==> src/rtl/pc_fetch_sequencer_if.sv <==
// pc_fetch_sequencer_if: imem fetch, commit and status bus; master = sequencer, slave = memory/datapath side
interface pc_fetch_sequencer_if #(parameter int XLEN = 32);
  logic            IMEM_REQ;
  logic [XLEN-1:0] IMEM_ADDR;
  logic            IMEM_RVALID;
  logic [XLEN-1:0] IMEM_RDATA;
  logic [XLEN-1:0] INSTR;
  logic            INSTR_VALID;
  logic            STALL;
  logic            PC_Sel;
  logic [XLEN-1:0] BRANCH_TARGET;
  logic [XLEN-1:0] PC;
  logic [XLEN-1:0] PC_PLUS4;
  logic [31:0]     INSTRET;
  logic            ERR;
  logic [1:0]      ERR_CODE;
  modport master (
    output IMEM_REQ, IMEM_ADDR, INSTR, INSTR_VALID, PC, PC_PLUS4, INSTRET, ERR, ERR_CODE,
    input  IMEM_RVALID, IMEM_RDATA, STALL, PC_Sel, BRANCH_TARGET
  );
  modport slave (
    input  IMEM_REQ, IMEM_ADDR, INSTR, INSTR_VALID, PC, PC_PLUS4, INSTRET, ERR, ERR_CODE,
    output IMEM_RVALID, IMEM_RDATA, STALL, PC_Sel, BRANCH_TARGET
  );
endinterface

==> src/rtl/pc_fetch_sequencer.sv <==
// pc_fetch_sequencer: RV32I fetch/commit sequencer; CLK, RSTN (async low) plus bus (imem req/addr/rvalid/rdata, instr/valid/stall, pc_sel/target, pc/pc_plus4/instret/err/err_code)
module pc_fetch_sequencer #(
  parameter int              XLEN     = 32,
  parameter logic [XLEN-1:0] RESET_PC = 32'h0000_0000,
  parameter int              MAX_WAIT = 15
) (
  input logic                 CLK,
  input logic                 RSTN,
  pc_fetch_sequencer_if.master bus
);
  typedef enum logic [2:0] {S_INIT, S_FETCH, S_WAIT, S_COMMIT, S_ERROR} state_t;
  localparam logic [7:0] WAIT_LAST = 8'(MAX_WAIT - 1);
  state_t          state_q, state_d;
  logic [XLEN-1:0] pc_q, pc_d, instr_q, instr_d;
  logic [31:0]     instret_q, instret_d;
  logic            err_q, err_d;
  logic [1:0]      code_q, code_d;
  logic [7:0]      cnt_q, cnt_d;
  logic [XLEN-1:0] pc_plus4;
  assign pc_plus4 = pc_q + XLEN'(4);
  always_comb begin
    state_d   = state_q;
    pc_d      = pc_q;
    instr_d   = instr_q;
    instret_d = instret_q;
    err_d     = err_q;
    code_d    = code_q;
    cnt_d     = cnt_q;
    case (state_q)
      S_INIT: state_d = S_FETCH;
      S_FETCH: begin
        cnt_d   = '0;
        instr_d = bus.IMEM_RVALID ? bus.IMEM_RDATA : instr_q;
        state_d = bus.IMEM_RVALID ? S_COMMIT : S_WAIT;
      end
      S_WAIT: begin
        cnt_d = cnt_q + 8'd1;
        if (bus.IMEM_RVALID) begin
          instr_d = bus.IMEM_RDATA;
          state_d = S_COMMIT;
        end else if (cnt_q == WAIT_LAST) begin
          err_d   = 1'b1;
          code_d  = 2'b01;
          state_d = S_ERROR;
        end
      end
      S_COMMIT: begin
        if (!bus.STALL) begin
          if (bus.PC_Sel && bus.BRANCH_TARGET[1]) begin
            err_d   = 1'b1;
            code_d  = 2'b10;
            state_d = S_ERROR;
          end else begin
            pc_d      = bus.PC_Sel ? {bus.BRANCH_TARGET[XLEN-1:1], 1'b0} : pc_plus4;
            instret_d = instret_q + 32'd1;
            state_d   = S_FETCH;
          end
        end
      end
      default: ;
    endcase
  end
  always_ff @(posedge CLK or negedge RSTN) begin
    if (!RSTN) begin
      state_q   <= S_INIT;
      pc_q      <= RESET_PC;
      instr_q   <= XLEN'(32'h0000_0013);
      instret_q <= '0;
      err_q     <= 1'b0;
      code_q    <= 2'b00;
      cnt_q     <= '0;
    end else begin
      state_q   <= state_d;
      pc_q      <= pc_d;
      instr_q   <= instr_d;
      instret_q <= instret_d;
      err_q     <= err_d;
      code_q    <= code_d;
      cnt_q     <= cnt_d;
    end
  end
  assign bus.IMEM_REQ    = state_q == S_FETCH;
  assign bus.IMEM_ADDR   = pc_q;
  assign bus.INSTR       = instr_q;
  assign bus.INSTR_VALID = state_q == S_COMMIT;
  assign bus.PC          = pc_q;
  assign bus.PC_PLUS4    = pc_plus4;
  assign bus.INSTRET     = instret_q;
  assign bus.ERR         = err_q;
  assign bus.ERR_CODE    = code_q;
endmodule
==> src/flat_wrapper.sv <==
// flat-port wrapper written by rule: the top's interface ports become plain ports
module pc_fetch_sequencer_flat 
#(
  parameter int              XLEN     = 32,
  parameter logic [XLEN-1:0] RESET_PC = 32'h0000_0000,
  parameter int              MAX_WAIT = 15
)
  (CLK, RSTN, bus_IMEM_REQ, bus_IMEM_ADDR, bus_INSTR, bus_INSTR_VALID, bus_PC, bus_PC_PLUS4, bus_INSTRET, bus_ERR, bus_ERR_CODE, bus_IMEM_RVALID, bus_IMEM_RDATA, bus_STALL, bus_PC_Sel, bus_BRANCH_TARGET);
  pc_fetch_sequencer_if #(.XLEN(XLEN)) bus_i ();
  input logic CLK;
  input logic RSTN;
  output wire logic [$bits(bus_i.IMEM_REQ)-1:0] bus_IMEM_REQ;
  output wire logic [$bits(bus_i.IMEM_ADDR)-1:0] bus_IMEM_ADDR;
  output wire logic [$bits(bus_i.INSTR)-1:0] bus_INSTR;
  output wire logic [$bits(bus_i.INSTR_VALID)-1:0] bus_INSTR_VALID;
  output wire logic [$bits(bus_i.PC)-1:0] bus_PC;
  output wire logic [$bits(bus_i.PC_PLUS4)-1:0] bus_PC_PLUS4;
  output wire logic [$bits(bus_i.INSTRET)-1:0] bus_INSTRET;
  output wire logic [$bits(bus_i.ERR)-1:0] bus_ERR;
  output wire logic [$bits(bus_i.ERR_CODE)-1:0] bus_ERR_CODE;
  input wire logic [$bits(bus_i.IMEM_RVALID)-1:0] bus_IMEM_RVALID;
  input wire logic [$bits(bus_i.IMEM_RDATA)-1:0] bus_IMEM_RDATA;
  input wire logic [$bits(bus_i.STALL)-1:0] bus_STALL;
  input wire logic [$bits(bus_i.PC_Sel)-1:0] bus_PC_Sel;
  input wire logic [$bits(bus_i.BRANCH_TARGET)-1:0] bus_BRANCH_TARGET;
  assign bus_IMEM_REQ = bus_i.IMEM_REQ;
  assign bus_IMEM_ADDR = bus_i.IMEM_ADDR;
  assign bus_INSTR = bus_i.INSTR;
  assign bus_INSTR_VALID = bus_i.INSTR_VALID;
  assign bus_PC = bus_i.PC;
  assign bus_PC_PLUS4 = bus_i.PC_PLUS4;
  assign bus_INSTRET = bus_i.INSTRET;
  assign bus_ERR = bus_i.ERR;
  assign bus_ERR_CODE = bus_i.ERR_CODE;
  assign bus_i.IMEM_RVALID = bus_IMEM_RVALID;
  assign bus_i.IMEM_RDATA = bus_IMEM_RDATA;
  assign bus_i.STALL = bus_STALL;
  assign bus_i.PC_Sel = bus_PC_Sel;
  assign bus_i.BRANCH_TARGET = bus_BRANCH_TARGET;
  pc_fetch_sequencer #(.XLEN(XLEN), .RESET_PC(RESET_PC), .MAX_WAIT(MAX_WAIT)) u_core (.CLK(CLK), .RSTN(RSTN), .bus(bus_i));
endmodule
==> config.mk <==
export PLATFORM = asap7
export DESIGN_NAME = pc_fetch_sequencer_flat
export DESIGN_NICKNAME = d
export VERILOG_FILES = /design/src/rtl/pc_fetch_sequencer_if.sv /design/src/rtl/pc_fetch_sequencer.sv /design/src/flat_wrapper.sv
export SDC_FILE = /design/constraint.sdc
export NUM_CORES = 1
export LEC_CHECK = 0
export ABC_AREA = 1
export BUFFER_PORTS_ARGS = -buffer_cell BUFx3_ASAP7_75t_R
export CAP_MARGIN = 20
export CORE_MARGIN = 1
export CORE_UTILIZATION = 30
export CORNER = BC
export CTS_CLUSTER_DIAMETER = 15
export CTS_CLUSTER_SIZE = 10
export DETAILED_ROUTE_END_ITERATION = 10
export PLACE_DENSITY = 0.61
export SLEW_MARGIN = 20
export SYNTH_ARGS = -nofsm -noshare
export SYNTH_HDL_FRONTEND = slang
export SYNTH_SLANG_ARGS = --single-unit
==> constraint.sdc <==
# times in ps, capacitances in fF
create_clock -name CLK -period 275 [get_ports CLK]
set_input_delay 13.75 -clock CLK [delete_from_list [all_inputs] [get_ports CLK]]
set_output_delay 13.75 -clock CLK [all_outputs]
set_load 3 [all_outputs]
==> results of run 1 <==
==> layout make-up <==
| class | instances | area, um2 |
|---|---|---|
| tap | 138 | 4.024 |
| inverter | 161 | 7.144 |
| clock inverter | 6 | 1.064 |
| sequential | 109 | 41.32 |
| clock buffer | 10 | 1.152 |
| multi-input combinational | 503 | 53.33 |
| tie | 112 | 4.899 |
| fill | 1794 | 197.3 |
| timing repair buffer | 477 | 38.83 |
==> registers in the layout (all words and copies together) (netlist names) <==
name,count
u_core.bus.INSTRET,32
u_core.bus.INSTR,32
u_core.bus.IMEM_ADDR,31
u_core.cnt_q,8
u_core.state_q,3
u_core.bus.ERR_CODE,2
u_core.bus.ERR,1
==> cells by family after synthesis <==
kind of cell / after synthesis / synth area share
flops: 109 / 0.3902
compound gates: 146 / 0.1560
other cells: 2 / 0.0008261
xor+xnor: 45 / 0.06815
simple gates: 312 / 0.2734
buf+inv: 220 / 0.1114
==> placed cells by master, fill, tap and decap left out <==
cell	count
INVx2	5
AND2x4	1
NOR2x1	128
OR3x1	1
AOI221x1	2
INVx5	3
XOR2x2	45
OAI21x1	51
NOR2x2	7
TIEHIx1	109
AO32x1	2
OA211x2	1
CKINVDCx5p33	1
BUFx4	9
OR2x2	3
BUFx12	1
OR4x1	3
BUFx6f	5
INVx3	1
NOR3x1	7
NAND2x2	6
NAND2x1	110
NAND3x1	9
DFFASRHQNx1	109
NAND3x2	1
AO21x1	50
BUFx3	253
AND2x2	21
AND4x1	5
AOI22x1	28
TIELOx1	3
AND3x1	10
INVx4	1
OA21x2	3
AOI21x1	9
INVx1	155
CKINVDCx6p67	1
BUFx2	219
==> per-layer routing <==
metal / routed length (um) / GRT usage
M7: 0 / 0
M2: 1026 / 0.1601
M5: 154 / 0.03131
M4: 187 / 0.01949
M6: 0 / 0
M3: 1409 / 0.1655
==> timing repair <==
action,in CTS,in global routing
resized for setup,2,11
setup endpoints to repair,14,10
setup buffers,7,12
hold buffers,217,2
pin swaps,5,11
endpoints found under the hold margin,103,3
==> power groups by stage <==
stage                     combinational [uW]  clock [uW]  sequential (uW)
final                                    175         360              419
after global routing                     183         385              420
after CTS                                174         370              419
after detailed placement                 116           0              432
after global placement                   116           0              432
after floorplan                         51.5           0              431
==> final timing paths <==
path                                                 startpoint                                    to  slack [ps]
hold reg to reg                      u_core.bus.ERR$_DFFE_PN0P_            u_core.bus.ERR$_DFFE_PN0P_          39
setup reg to reg                  u_core.state_q[2]$_DFFE_PN0P_  u_core.bus.IMEM_ADDR[23]$_DFFE_PN0P_          16
hold / removal                                       bus_PC_Sel   u_core.bus.IMEM_ADDR[4]$_DFFE_PN0P_           3
max in group asynchronous                                  RSTN       u_core.bus.INSTR[1]$_DFFE_PN1P_         188
min in group asynchronous                                  RSTN         u_core.state_q[0]$_DFFE_PN0P_          11
setup / recovery           u_core.bus.IMEM_ADDR[14]$_DFFE_PN0P_                      bus_PC_PLUS4[24]           9
==> stage by stage <==
| step | setup slack [ps] | setup TNS (ps) | hold WS [ps] | cell area, um2 | cells |
|---|---|---|---|---|---|
| after detailed placement | 34.38 | 0 | 25.72 | 131.3 | 1262 |
| final | 9.449 | 0 | 3.159 | 151.8 | 1516 |
| after CTS | 0.3174 | 0 | 0.2007 | 150.0 | 1502 |
| after global placement | 35.20 | 0 | 25.72 | 131.3 | 1262 |
| after floorplan | 57.12 | 0 | -12.04 | 110.7 | 944 |
| after global routing | -4.262 | -6.751 | 0.07095 | 151.8 | 1516 |
==> critical path: stages (launching register included) <==
cell         delay (ps)
DFFASRHQNx1          57
NOR2x1               18
NAND2x1              18
NOR2x1               14
NAND2x2              14
INVx2                11
NAND2x1              14
XOR2x2               29
INVx1                 7
BUFx3                15
==> results.yml, run 1 <==
clock_tree:
  clockBufferDepth: 2
  clkLatencyLatePin_ps: 54
  cts_buffers: 9
  htreeDepth: 3
  cts_tree: "built"
  cts.sinks: 109
  path_clk_slew_ps: 26
  root_buffer: "BUFx4"
detailed_routing:
  finalWirelength_um: 2777
  drc_errors: 0
  drtIter0Drc: 139
  antenna_left: 0
  vias: 8780
  viasPerCell: 5.792
  post_drt_wl_per_cell_um: 1.832
  first_pass_iters: 3
yosys:
  synthTopCellsByCount: "INVx1, NOR2x1, NAND2x1"
  async_reset_ff_frac: 1.000
  post-synth-top-area-cell: "DFFASRHQNx1"
  synth_area_per_cell_um2: 0.1270
  synth-seq-cells: 109
  syn-instance-count: 834
  ys_top_cells_by_area: "DFFASRHQNx1, NOR2x1, NAND2x1, XOR2x2, INVx1"
  ys_types: 32
  synth_warnings: 1
  syn-cell-area_um2: 105.9
  synth_flop_cell: "DFFASRHQNx1"
  yosysMostFrequentCell: "INVx1"
  synth.top_cell.area_share: 0.3902
  yosysSeqAreaShare: 0.3902
power:
  p_sw_uw: 324.0
  seqPwrFrac: 0.439
  pwr_density_cell_nw_per_um2: 6286
  pwr-share-clk: 0.377
  max-vdd-ir-drop_mv: 2.928
  p_leak_uw: 0.09192
  p_int_uw: 629.8
  p_total_uw: 953.9
  p_sw_frac: 0.3397
  pwr-share-comb: 0.183
timing:
  drv_slew: 0
  finalCritPeriodShare: 0.9656
  rsz0062_at_grt: "yes"
  post-route-min-period_ps: 265.6
  finalClockSkew_ps: 4.309
  tightest_slew_ps: 139.2
  clock.fmax_mhz: 3766
  finalHoldViolations: 0
  setup_violations: 0
  slew_headroom: 0.5649
floorplanning:
  num_rows: 69
  chipWidth_um: 20.79
  dieArea_um2: 432.1
  core_um2: 349.1
  initial_utilization: 0.3033
  dieHeight_um: 20.79
  io_pins: 234
grt:
  grt_overflow_total: 0
  first_global_vias: 8454
  grt_max_degree: 40
  grt_usage: 0.07740
  grt_pass1_wl_um: 4245
flow_run:
  cap_violations: 0
critical_path:
  startpoint_type: "flop"
  arrival_ps: 252
  r2r_cells: 8
  cp-end-kind: "primary output"
  crit_required_ps: 261
  cp_max_fo: 4
  worstSetupPathType: "reg2out"
finish:
  final_util: 0.4347
  drive_gt1_frac: 0.4260
  num_antenna_cells: 0
  syn_to_final_growth_pct: 43.31
  nets: 1442
run_status:
  outcome: "complete, no violations"
min_path:
  hold_path_depth: 4
  worstHoldPathType: "in2reg"
place:
  globalplace.congestion: 0.5404
  io_buffer_count: 229
  hpwl_um: 2072
No activity file was read; power rests on OpenSTA's default activity.
==> run 2: changes to the inputs <==
==> constraint.sdc (replaced) <==
# times in ps, capacitances in fF
create_clock -name CLK -period 295 [get_ports CLK]
set_input_delay 14.75 -clock CLK [delete_from_list [all_inputs] [get_ports CLK]]
set_output_delay 14.75 -clock CLK [all_outputs]
set_load 3 [all_outputs]
==> results.yml, run 2 (same netlist as run 1, synthesis figures left out) <==
run_status:
  outcome: "complete, no violations"
timing:
  post-route-min-period_ps: 276.9
  finalHoldViolations: 0
  rsz0062_at_grt: "no"
  finalCritPeriodShare: 0.9386
  setup_violations: 0
  tightest_slew_ps: 173.4
  clock.fmax_mhz: 3611
  setup_tns_ps: 0
  drv_slew: 0
  finalClockSkew_ps: 4.978
  whs_ps: 4.336
  slew_headroom: 0.4582
flow_run:
  cap_violations: 0
place:
  hpwl_um: 2056
  globalplace.congestion: 0.5475
  io_buffer_count: 229
floorplanning:
  chipWidth_um: 20.79
  initial_utilization: 0.3033
  dieHeight_um: 20.79
  io_pins: 234
  dieArea_um2: 432.1
  core_um2: 349.1
  num_rows: 69
min_path:
  hold_path_depth: 5
  min_from: "bus_IMEM_RVALID"
  whs_endpoint: "u_core.state_q[1]$_DFFE_PN0P_"
  worstHoldPathType: "in2reg"
finish:
  mostFrequentLayoutCell: "BUFx3"
  num_antenna_cells: 0
  nets: 1413
  syn_to_final_growth_pct: 40.59
  layout_common_cells: "BUFx3, BUFx2, INVx1, NOR2x1, NAND2x1"
  drive_gt1_frac: 0.4055
  fillers: 1832
power:
  max-vdd-ir-drop_mv: 2.929
  p_leak_uw: 0.08803
  pwr_density_cell_nw_per_um2: 6055
detailed_routing:
  vias: 8637
  first_pass_iters: 4
  viasPerCell: 5.808
  post_drt_wl_per_cell_um: 1.843
  drc_errors: 0
  antenna_left: 0
  drtIter0Drc: 97
  finalWirelength_um: 2741
grt:
  grt_overflow_total: 0
  grt_pass1_wl_um: 4226
  grt_usage: 0.07721
  first_global_vias: 8313
  grt_max_degree: 47
clock_tree:
  cts_buffers: 9
  clockBufferDepth: 2
  root_buffer: "BUFx4"
  path_clk_slew_ps: 26
  clkLatencyLatePin_ps: 54
  cts.sinks: 109
  htreeDepth: 3
  cts_tree: "built"
critical_path:
  arrival_ps: 262
  cp-end-kind: "primary output"
  cp_max_fo: 4
  worstSetupPathType: "reg2out"
  r2r_start: "u_core.state_q[2]$_DFFE_PN0P_"
  r2r_cells: 8
  startpoint_type: "flop"
  crit_required_ps: 280
  reg2reg_slack_ps: 27
  reg2reg_to: "u_core.bus.IMEM_ADDR[29]$_DFFE_PN0P_"
==> run 2: worst max path at each step <==
stage,cells after the start,slack (ps),to,from
floorplan,8,76,bus_PC_PLUS4[28],u_core.bus.IMEM_ADDR[2]$_DFFE_PN0P_
global placement,7,45,u_core.bus.IMEM_ADDR[3]$_DFFE_PN0P_,u_core.state_q[2]$_DFFE_PN0P_
detailed placement,7,43,u_core.bus.IMEM_ADDR[3]$_DFFE_PN0P_,u_core.state_q[2]$_DFFE_PN0P_
CTS,9,4,bus_PC_PLUS4[28],u_core.bus.IMEM_ADDR[2]$_DFFE_PN0P_
global route,9,3,bus_PC_PLUS4[28],u_core.bus.IMEM_ADDR[2]$_DFFE_PN0P_
finish,9,18,bus_PC_PLUS4[28],u_core.bus.IMEM_ADDR[2]$_DFFE_PN0P_
==> run 2: cell type report <==
type | instances | area [um2] | share of cell area
Sequential cell | 109 | 41.32 | 0.2775
Multi-Input combinational cell | 503 | 52.81 | 0.3547
Timing Repair Buffer | 448 | 36.39 | 0.2444
Clock buffer | 11 | 1.327 | 0.008912
Tie cell | 112 | 4.899 | 0.03291
Clock inverter | 5 | 1.006 | 0.006757
Tap cell | 138 | 4.024 | 0.02703
Inverter | 161 | 7.100 | 0.04769
==> run 2: critical path: stages, from the launching register on <==
cell,delay (ps)
DFFASRHQNx1,49
NOR2x1,21
NAND2x2,20
NOR2x1,15
NAND2x1,18
INVx1,16
NAND2x1,18
XOR2x2,29
INVx1,6
BUFx3,15
==> run 2: timing repair <==
item                                    in CTS  in global routing
endpoints found under the setup margin       7                  2
hold buffers                               205                  3
setup buffers                                2                  0
endpoints found under the hold margin      116                  3
pin swaps                                    0                  0
gates resized for setup                      0                  1
==> run 2: stage by stage <==
stage	util	power, uW	cells	cell area, um2	worst slack, ps
after floorplan	-	449.6	944	110.7	76.12
final	0.4265	901.4	1487	148.9	18.10
after global placement	0.3757	511.2	1261	131.1	45.14
after CTS	0.4257	909.7	1484	148.6	4.171
after global routing	0.4265	934.6	1487	148.9	3.200
after detailed placement	0.3757	511.6	1261	131.1	43.12
==> run 2: metal layers <==
metal	global-route usage	vias to the layer above	wire (um)
M2	0.1617	4638	1024
M5	0.02962	0	148
M3	0.1643	425	1372
M6	0	0	0
M1	-	3418	-
M4	0.01976	156	195
M7	0	-	0
==> run 2: where the power goes <==
group,leakage (uW),total (uW),switching [uW],internal [uW]
Combinational,0.0744,165,73.9,90.5
Clock,0.00154,346,217,129
Sequential,0.0121,391,8.77,382
Total,0.0880,901,300,602
==> run 3: changes to the inputs <==
--- a/config.mk
+++ b/config.mk
@@ -6,15 +6,14 @@
 export NUM_CORES = 1
 export LEC_CHECK = 0
 export ABC_AREA = 1
-export BUFFER_PORTS_ARGS = -buffer_cell BUFx3_ASAP7_75t_R
 export CAP_MARGIN = 20
-export CORE_MARGIN = 1
 export CORE_UTILIZATION = 30
 export CORNER = BC
 export CTS_CLUSTER_DIAMETER = 15
 export CTS_CLUSTER_SIZE = 10
 export DETAILED_ROUTE_END_ITERATION = 10
-export PLACE_DENSITY = 0.61
+export DONT_BUFFER_PORTS = 1
+export PLACE_DENSITY = 0.55
 export SLEW_MARGIN = 20
 export SYNTH_ARGS = -nofsm -noshare
 export SYNTH_HDL_FRONTEND = slang
==> constraint.sdc (replaced) <==
# times in ps, capacitances in fF
create_clock -name CLK -period 310 [get_ports CLK]
set_input_delay 15.5 -clock CLK [delete_from_list [all_inputs] [get_ports CLK]]
set_output_delay 15.5 -clock CLK [all_outputs]
set_load 3 [all_outputs]
==> results.yml, run 3 (same netlist as run 1, synthesis figures left out) <==
run_status:
  outcome: "complete, no violations"
clock_tree:
  clockBufferDepth: 2
  htreeDepth: 3
  root_buffer: "BUFx4"
  cts.sinks: 109
  clkLatencyLatePin_ps: 54
  cts_buffers: 9
  path_clk_slew_ps: 25
  cts_tree: "built"
flow_run:
  cap_violations: 0
detailed_routing:
  first_pass_iters: 4
  drtIter0Drc: 116
  post_drt_wl_per_cell_um: 2.020
  drc_errors: 0
  viasPerCell: 6.146
  vias: 8063
  finalWirelength_um: 2650
  antenna_left: 0
grt:
  grt_pass1_wl_um: 3991
  grt_max_degree: 86
  grt_overflow_total: 0
  first_global_vias: 7522
  grt_usage: 0.07364
finish:
  seq_area_um2: 41.32
  nets: 1238
  layout_common_cells: "BUFx2, INVx1, NOR2x1, NAND2x1"
  multi_input_area_um2: 52.87
  fin_cells: 1312
  fillers: 1737
  num_antenna_cells: 0
  mostFrequentLayoutCell: "BUFx2"
  drive_gt1_frac: 0.3186
  final_util: 0.3794
  syn_to_final_growth_pct: 25.09
timing:
  finalWorstSetupSlack_ps: 19.88
  clock.fmax_mhz: 3447
  drv_slew: 0
  post-route-min-period_ps: 290.1
  setup_tns_ps: 0
  setup_violations: 0
  tightest_slew_ps: 207.0
  finalHoldViolations: 0
  slew_headroom: 0.3531
  finalClockSkew_ps: 4.524
  finalCritPeriodShare: 0.9359
floorplanning:
  core_um2: 349.1
  dieArea_um2: 432.1
  chipWidth_um: 20.79
  io_pins: 234
  num_rows: 69
  dieHeight_um: 20.79
  initial_utilization: 0.3033
power:
  max-vdd-ir-drop_mv: 2.194
  p_leak_uw: 0.06980
  pwr_density_cell_nw_per_um2: 5988
  p_total_uw: 793.2
critical_path:
  cp_max_fo: 5
  startpoint_type: "flop"
  cp-end-kind: "primary output"
  arrival_ps: 275
  crit_required_ps: 295
  worstSetupPathType: "reg2out"
place:
  dpl.cell_count: 1029
  pre_cts_slack_ps: 35.46
  hpwl_um: 1893
  globalplace.congestion: 0.5587
  io_buffer_count: 0
min_path:
  worstHoldPathType: "in2reg"
run 3: routing by layer:
layer  GRT usage  vias up  wire, um
M1             -     3067         -
M2        0.1525     4354       940
M3        0.1500      474      1307
M4       0.03022      168       269
M5       0.02727        0       132
M6             0        0         0
M7             0        -         0
run 3: critical path, stage by stage (launching register included):
cell,delay (ps)
DFFASRHQNx1,66
NOR2x1,29
NAND2x2,19
NOR2x1,15
NAND2x1,20
INVx2,12
NAND2x1,16
XOR2x2,29
INVx1,12
run 3: repair_timing:
item / CTS / global route
hold buffers: 211 / 54
endpoints found under the hold margin: 181 / 42
endpoints found under the setup margin: 1 / 6
setup buffers: 0 / 2
pin swaps: 1 / 3
run 3: path summary, 6_finish.rpt:
path | depth (start not counted) | from | slack [ps] | endpoint
worst max-delay path | 8 | u_core.bus.IMEM_ADDR[2]$_DFFE_PN0P_ | 20 | bus_PC_PLUS4[28]
worst min-delay path | 5 | bus_IMEM_RVALID | 6 | u_core.state_q[1]$_DFFE_PN0P_
worst max register to register | 8 | u_core.state_q[2]$_DFFE_PN0P_ | 23 | u_core.bus.IMEM_ADDR[3]$_DFFE_PN0P_
worst min register to register | 1 | u_core.bus.ERR$_DFFE_PN0P_ | 38 | u_core.bus.ERR$_DFFE_PN0P_
max in group asynchronous | 5 | RSTN | 229 | u_core.bus.INSTRET[29]$_DFFE_PN0P_
min in group asynchronous | 5 | RSTN | 9 | u_core.bus.INSTR[29]$_DFFE_PN0P_
run 3: final cells by class:
class / instances / area share
multi-input combinational: 503 / 0.3991
sequential: 109 / 0.3119
tie: 112 / 0.03698
clock inverter: 6 / 0.006384
timing repair buffer: 273 / 0.1540
tap: 138 / 0.03038
inverter: 161 / 0.05372
clock buffer: 10 / 0.007485
run 3: through the flow:
stage | area [um2] | hold WS (ps)
after floorplan | 110.7 | -10.29
after global placement | 110.8 | 6.579
after detailed placement | 110.8 | 6.866
after CTS | 128.2 | -19.77
after global routing | 132.5 | 0.4158
final | 132.5 | 5.687
run 3: report_power, final:
group,switching (uW),internal [uW],total (uW)
clock network,205,91.7,297
logic,64.4,59.6,124
registers,8.57,363,372
